**src/rtl/selector_scan_sequencer.sv**
```systemverilog
// Address walker feeding the one-hot selector: issues base, base+stride, ...
// for a latched count, advancing only on accepted transfers.
module selector_scan_sequencer #(
  parameter int unsigned ADDR_W = 12,
  parameter int unsigned CNT_W  = 13
) (
  input  logic              clk,
  input  logic              rst_n,
  input  logic              start,
  input  logic [ADDR_W-1:0] base,
  input  logic [ADDR_W-1:0] stride,
  input  logic [CNT_W-1:0]  count,
  input  logic              abort,
  input  logic              addr_ready,
  output logic [ADDR_W-1:0] addr,
  output logic              en,
  output logic              busy,
  output logic              done,
  output logic [CNT_W-1:0]  issued
);

  typedef enum logic [1:0] {
    ST_IDLE = 2'd0,
    ST_RUN  = 2'd1,
    ST_DONE = 2'd2
  } state_e;

  state_e              state_q, state_d;
  logic [ADDR_W-1:0]   addr_q, addr_d;
  logic [ADDR_W-1:0]   stride_q, stride_d;
  logic                en_q, en_d;
  logic                busy_q, busy_d;
  logic                done_q, done_d;
  logic [CNT_W-1:0]    issued_q, issued_d;
  logic [CNT_W-1:0]    remaining_q, remaining_d;
  logic                xfer;

  assign xfer = en_q & addr_ready;

  // Next-state and registered-output computation
  always_comb begin
    state_d     = state_q;
    addr_d      = addr_q;
    stride_d    = stride_q;
    en_d        = en_q;
    busy_d      = busy_q;
    done_d      = 1'b0;
    issued_d    = issued_q;
    remaining_d = remaining_q;

    case (state_q)
      ST_IDLE: begin
        if (start) begin
          issued_d = '0;
          if (count != '0) begin
            addr_d      = base;
            stride_d    = stride;
            remaining_d = count;
            en_d        = 1'b1;
            busy_d      = 1'b1;
            state_d     = ST_RUN;
          end else begin
            done_d  = 1'b1;
            state_d = ST_DONE;
          end
        end
      end

      ST_RUN: begin
        if (xfer) begin
          issued_d    = issued_q + CNT_W'(1);
          remaining_d = remaining_q - CNT_W'(1);
        end
        // Abort wins over both advancing and completing
        if (abort) begin
          en_d    = 1'b0;
          busy_d  = 1'b0;
          state_d = ST_IDLE;
        end else if (xfer) begin
          if (remaining_q == CNT_W'(1)) begin
            en_d    = 1'b0;
            busy_d  = 1'b0;
            done_d  = 1'b1;
            state_d = ST_DONE;
          end else begin
            addr_d = addr_q + stride_q;
          end
        end
      end

      ST_DONE: begin
        state_d = ST_IDLE;
      end

      default: begin
        state_d = ST_IDLE;
      end
    endcase
  end

  always_ff @(posedge clk or negedge rst_n) begin
    if (!rst_n) begin
      state_q     <= ST_IDLE;
      addr_q      <= '0;
      stride_q    <= '0;
      en_q        <= 1'b0;
      busy_q      <= 1'b0;
      done_q      <= 1'b0;
      issued_q    <= '0;
      remaining_q <= '0;
    end else begin
      state_q     <= state_d;
      addr_q      <= addr_d;
      stride_q    <= stride_d;
      en_q        <= en_d;
      busy_q      <= busy_d;
      done_q      <= done_d;
      issued_q    <= issued_d;
      remaining_q <= remaining_d;
    end
  end

  assign addr   = addr_q;
  assign en     = en_q;
  assign busy   = busy_q;
  assign done   = done_q;
  assign issued = issued_q;

endmodule

```
**config.mk**
```make
export PLATFORM = ihp-sg13g2
export DESIGN_NAME = selector_scan_sequencer
export DESIGN_NICKNAME = d
export VERILOG_FILES = /design/src/rtl/selector_scan_sequencer.sv
export SDC_FILE = /design/constraint.sdc
export NUM_CORES = 1
export LEC_CHECK = 0
export ABC_AREA = 1
export BUFFER_PORTS_ARGS = -buffer_cell sg13g2_buf_2
export CAP_MARGIN = 20
export CORE_MARGIN = 22
export CORE_UTILIZATION = 60
export DETAILED_ROUTE_END_ITERATION = 10
export GPL_TIMING_DRIVEN = 0
export HOLD_SLACK_MARGIN = 0.03
export PLACE_DENSITY = 0.95
export SLEW_MARGIN = 20
export SYNTH_ARGS = -nofsm -noshare
export SYNTH_HDL_FRONTEND = slang
export SYNTH_SLANG_ARGS = --single-unit
```
**constraint.sdc**
```tcl
create_clock -name clk -period 2.5 [get_ports clk]
set_input_delay 0.75 -clock clk [delete_from_list [all_inputs] [get_ports clk]]
set_output_delay 0.75 -clock clk [all_outputs]
set_load 0.005 [all_outputs]
```
==> results of run 1 <==
==> layout by cell type, fill, tap and decap left out, drive strengths merged <==
cell type  instances
dfrbpq            54
a22oi              8
inv               56
nand3             20
nand2b             5
xnor2              4
o21ai             34
nand2             61
and2               1
a21o               4
nor4               3
and3               2
or2                2
buf              109
mux2               8
xor2               4
nor2              51
nor3              16
nand4              5
a21oi             31
nor2b             10
==> tightest hold or removal path, cell delays in order, from the launching register on <==
cell	delay [ns]
dfrbpq_1	0.19
inv_1	0.04
a21oi_1	0.05
==> worst min path at each step <==
stage                                 to  slack (ns)
after CTS                     issued[10]        0.31
after floorplan           remaining_q[6]        0.27
after global placement        issued[12]        0.29
after global routing           issued[2]        0.33
final                        stride_q[6]        0.31
after detailed placement      issued[10]        0.30
==> area by class of cell <==
| cell class | instances | area (µm²) | area share |
|---|---|---|---|
| sequential | 54 | 2645 | 0.4160 |
| multi-input combinational | 269 | 2422 | 0.3809 |
| timing repair buffer | 89 | 771.1 | 0.1213 |
| inverter | 54 | 297.6 | 0.04679 |
| clock buffer | 9 | 130.6 | 0.02054 |
| buffer | 11 | 81.65 | 0.01284 |
| clock inverter | 2 | 10.89 | 0.001712 |
==> power groups by stage <==
stage                     sequential, µW  clock (µW)  combinational [µW]
final                               1740         325                1160
after global routing                1770         353                1300
after CTS                           1740         328                1150
after detailed placement            1760           0                1140
after global placement              1750           0                1050
after floorplan                     1720           0                 782
==> layer usage <==
layer,vias to the layer above,part of all wire,GRT usage
Metal1,1507,-,-
Metal5,-,0,0
Metal2,1288,0.53,0.2265
Metal4,0,0.054,0.003399
Metal3,108,0.42,0.1248
==> state kept, by name (all words and copies together) (netlist names) <==
name,cells
addr,12
busy,1
done,1
issued,13
remaining_q,13
state_q,2
stride_q,12
==> cell families (layout without fill, tap and decap cells) <==
| kind of cell | after synthesis | count (layout) | share of synthesized area |
|---|---|---|---|
| compound gates | 77 | 77 | 0.1335 |
| xor+xnor | 8 | 8 | 0.02132 |
| buf+inv | 65 | 165 | 0.06962 |
| flops | 54 | 54 | 0.4857 |
| mux | 8 | 8 | 0.02665 |
| simple gates | 176 | 176 | 0.2632 |
==> per-stage QoR <==
| step | hold slack [ns] | worst slack [ns] |
|---|---|---|
| final | 0.3141 | 0.1540 |
| after global placement | 0.2876 | 0.3101 |
| after global routing | 0.3301 | 0.02850 |
| after detailed placement | 0.2981 | -0.03685 |
| after CTS | 0.3128 | 0.2113 |
| after floorplan | 0.2721 | 0.6895 |
==> flow_metrics.tcl, run 1 <==
set metrics [dict create \
    gp_congestion 0.5352 \
    cp.depth 12 \
    finalNetCount 530 \
    hold_viol_final 0 \
    synth_top_area_cell "dfrbpq_1" \
    synth_common_cells "nand2_1, dfrbpq_1, inv_1, nor2_1, o21ai_1" \
    final.fill_count 426 \
    gr-total-overflow 0 \
    fmax_ghz 0.4263 \
    ys_seq_area_frac 0.4857 \
    die_w_um 139.3 \
    clockBufferDepth 2 \
    synth.area.top_cells "dfrbpq_1, nand2_1, nor2_1" \
    portBuffers 69 \
    maxSlewViolCount 0 \
    crit_type "in2reg" \
    cellPowerDensity_mw_per_mm2 507.5 \
    syn_avg_cell_area_um2 14.04 \
    wl_metal2_um 6235 \
    ioPinCount 70 \
    n_tap_cell 0 \
    crit_slowest_cell "nor4_1" \
    drv_fanout 0 \
    cp_top_family "simple AND/OR/NAND/NOR gates" \
    syn_area_mm2 0.005447 \
    critical_path_buf_inv_count 6 \
    area_growth_pct 16.76 \
    intPower_uw 2195 \
    r2r_slack_ns 0.62 \
    synthFlopType "dfrbpq_1" \
    fin_setup_tns_ns 0 \
    yosysMostFrequentCell "nand2_1" \
    r2r_cells 13 \
    whs_path_depth 2 \
    worstPathRequired_ns 2.62 \
    die_area_mm2 0.01940 \
    status "complete, no violations" \
    cts-htree-levels 3 \
    critPathLaunchType "input pin" \
    min_path_type "reg2reg" \
    tightest_slew_ns 0.2663 \
    drtAntennaViolNets 0 \
    place_hpwl_um 9733 \
    grt_pass1_vias 2942 \
    hold_path_startpoint "stride_q[6]" \
    worstPathArrival_ns 2.47 \
    vias_per_cell 5.949 \
    ys_ff_latch 54 \
    dpl_cell_area_mm2 0.006218 \
    grt_first_pass_wirelength_um 18450 \
    setup_viol 0 \
    start_util 0.6065 \
    drive_gt1_frac 0.1762 \
    rows 25 \
    combPwrFrac 0.359 \
    fin_util 0.7081 \
    reg2reg_from "state_q[0]" \
    finalPower_uw 3227 \
    total_leakage_power_uw 0.1986 \
    syn_inst 388 \
    antenna_cells 0 \
    stdcell_count 488 \
    drv_cap 0 \
    drt-total-wl_um 11860 \
    endpoint "addr[2]" \
    vdd_drop_max_v 0.005099 \
    wl_per_cell_um 24.31 \
    cts_tree "built" \
    drtPass1Iterations 4 \
    grt_max_degree 9 \
    maxSlewHeadroom 0.8938 \
    core_area_mm2 0.008981 \
    drc 0 \
    cts_resized 0 \
    endpoint_kind "register" \
    track_usage 0.08529 \
    p_sw_uw 1032 \
    root_buffer "buf_4" \
    path_clk_slew_ns 0.05 \
    ys_types 25 \
    metal4_length_um 639 \
    r2r_end "addr[2]" \
    yosysTopAreaCellShare 0.4857 \
    post-route-period-util 0.9384 \
    cts_setup_buffers 0 \
    crit_chain "buf_2 > nor4_1 > nand4_1 > nor2_1 > nor2_2 > inv_2 > nor2_2 > buf_1 > inv_2 > buf_2 > buf_1 > a21o_1" \
    post-route-min-period_ns 2.346 \
    switching_share 0.3199 \
    cp_slowest_stage_delay_ns 0.21 \
    clock_skew_ns 0.006073 \
    pwr-share-seq 0.540 \
    rsz0062_at_grt "false" \
    antenna_found_initial 0 \
    clock_sinks 54 \
    hold_buffers 0 \
    ys_warn_count 1 \
    synth_nets 430 \
    dr_wl_metal3_um 4988 \
    final_area_mm2 0.006359 \
    path_max_fanout 8 \
    dp.cells 477 \
    cp-startpoint "count[4]" \
    vias 2903 \
    numCtsBuffers 9 \
    power_frac_clock 0.101 \
    clock_latency_ns 0.24 \
    drtIter0Drc 217 \
    die_y_um 139.3 \
]
Power figures use the tool's default switching activity.
==> inputs of run 2 (changes only) <==
- CELL_PAD_IN_SITES_DETAIL_PLACEMENT: default -> 0
- CELL_PAD_IN_SITES_GLOBAL_PLACEMENT: default -> 2
- CORE_UTILIZATION: 60 -> 37
==> run 2 against run 1 <==
  * Final area up 0.31%
  * Power shrank 0.17%
  * Register-to-register slack got worse by 0.12 ns
  * Non-clock buffer count rose by 2
  * Routed wire length grew 5.8%
  * Critical path depth rose by 1
  * Clock skew decreased by 0.00098 ns
  * Clock power barely moved
  * Hold slack lost 0.0066 ns
  * Core utilization is 26 points lower
  * Maximum frequency fell by 0.37%
  * Highest routed layer unchanged
==> flow_metrics.tcl, run 2 (synthesized netlist as in run 1, its figures left out) <==
set metrics [dict create \
    clockBufferDepth 2 \
    n_tap_cell 0 \
    path_max_fanout 8 \
    clock_latency_ns 0.24 \
    pre_cts_slack_ns -0.2407 \
    cts-htree-levels 3 \
    mostFrequentLayoutCells "buf_2, nand2_1, inv_1, dfrbpq_1, nor2_1" \
    drt-total-wl_um 12550 \
    vias 2814 \
    hold_viol_final 0 \
    die_area_mm2 0.02733 \
    maxSlewHeadroom 0.8889 \
    crit_slowest_cell "nor4_1" \
    finalNetCount 532 \
    endpoint_kind "register" \
    tightest_slew_ns 0.2786 \
    crit_chain "buf_2 > nor4_1 > nand4_1 > buf_2 > nor2_2 > nor2_2 > inv_2 > nor2_2 > buf_1 > inv_2 > buf_2 > buf_1 > a21o_1" \
    grt_max_degree 9 \
    total_leakage_power_uw 0.5032 \
    numCtsBuffers 9 \
    gp_congestion 0.5033 \
    maxSlewViolCount 0 \
    clock_skew_ns 0.005091 \
    gr-total-overflow 0 \
    ioPinCount 70 \
    rsz0062_at_grt "false" \
    grt_first_pass_wirelength_um 19060 \
    post-route-min-period_ns 2.355 \
    drive_gt1_frac 0.1796 \
    clock_sinks 54 \
    rows 31 \
    worstPathRequired_ns 2.63 \
    drc 0 \
    status "complete, no violations" \
    dr_wl_metal3_um 5618 \
    area_growth_pct 17.12 \
    path_clk_slew_ns 0.05 \
    worstPathArrival_ns 2.48 \
    drv_fanout 0 \
    start_util 0.3843 \
    wl_per_cell_um 25.62 \
    dp.cells 478 \
    fin_ws_ns 0.1453 \
    cp_slowest_stage_delay_ns 0.24 \
    wl_metal2_um 6700 \
    post-route-period-util 0.9419 \
    grt_pass1_vias 2966 \
    metal4_length_um 233 \
    portBuffers 69 \
    place_hpwl_um 10140 \
    r2r_slack_ns 0.50 \
    vdd_drop_max_v 0.009858 \
    track_usage 0.06303 \
    die_w_um 165.3 \
    final_area_mm2 0.006379 \
    stdcell_count 490 \
    core_area_mm2 0.01417 \
    dpl_cell_area_mm2 0.006225 \
    finalPower_uw 3222 \
    setup_viol 0 \
    antenna_cells 0 \
    crit_type "in2reg" \
    drtPass1Iterations 4 \
    critical_path_buf_inv_count 7 \
    cellPowerDensity_mw_per_mm2 505.0 \
    vias_per_cell 5.743 \
    root_buffer "buf_4" \
    die_y_um 165.3 \
    drtAntennaViolNets 0 \
    critPathLaunchType "input pin" \
    fin_setup_tns_ns 0 \
    drv_cap 0 \
    min_path_type "reg2reg" \
    final_common_cell "buf_2" \
    cts_tree "built" \
    fmax_ghz 0.4247 \
    cp_top_family "buffers and inverters" \
    drtIter0Drc 130 \
    antenna_found_initial 0 \
]
-- run 2: final timing paths --
kind | from | end | depth (start not counted)
hold / removal | issued[12] | issued[12] | 2
setup / recovery | count[5] | addr[2] | 13
min in group asynchronous | rst_n | state_q[1] | 2
max in group asynchronous | rst_n | issued[11] | 4
hold reg to reg | issued[12] | issued[12] | 2
setup reg to reg | state_q[0] | addr[2] | 13
-- run 2: tightest hold or removal path, delay by kind of cell, from the launching register on --
family             cells  cell delay, ns
and+or+nand+nor        1            0.04
DFF                    1            0.19
AOI/OAI and AO/OA      1            0.05
-- run 2: area by class of cell --
| cell class | instances | area [µm²] |
|---|---|---|
| clock inverter | 2 | 10.89 |
| clock buffer | 9 | 130.6 |
| sequential | 54 | 2645 |
| fill | 926 | 7795 |
| inverter | 54 | 297.6 |
| timing repair buffer | 91 | 787.5 |
| buffer | 11 | 81.65 |
| multi-input combinational | 269 | 2426 |
-- run 2: metrics by stage --
step | utilization | hold WS (ns)
after floorplan | - | 0.2721
after global placement | 0.4284 | 0.2914
after detailed placement | 0.4392 | 0.2950
after CTS | 0.4492 | 0.3096
after global routing | 0.4501 | 0.3298
final | 0.4501 | 0.3075
-- run 2: timing repair --
action | CTS | global route
gates resized for setup | 0 | 1
setup buffers | 0 | 1
hold buffers | 0 | 0
setup endpoints to repair | 0 | 8
-- run 2: report_power, final --
group / switching (µW) / total [µW] / internal [µW]
combinational: 682 / 1150 / 472
sequential: 153 / 1740 / 1590
clock: 192 / 328 / 135
total: 1030 / 3220 / 2190
-- run 2: per-layer routing --
| layer | vias up | part of all wire | global-route usage |
|---|---|---|---|
| Metal1 | 1515 | - | - |
| Metal2 | 1258 | 0.53 | 0.1548 |
| Metal3 | 41 | 0.45 | 0.1003 |
| Metal4 | 0 | 0.019 | 0.003734 |
| Metal5 | - | 0 | 0 |
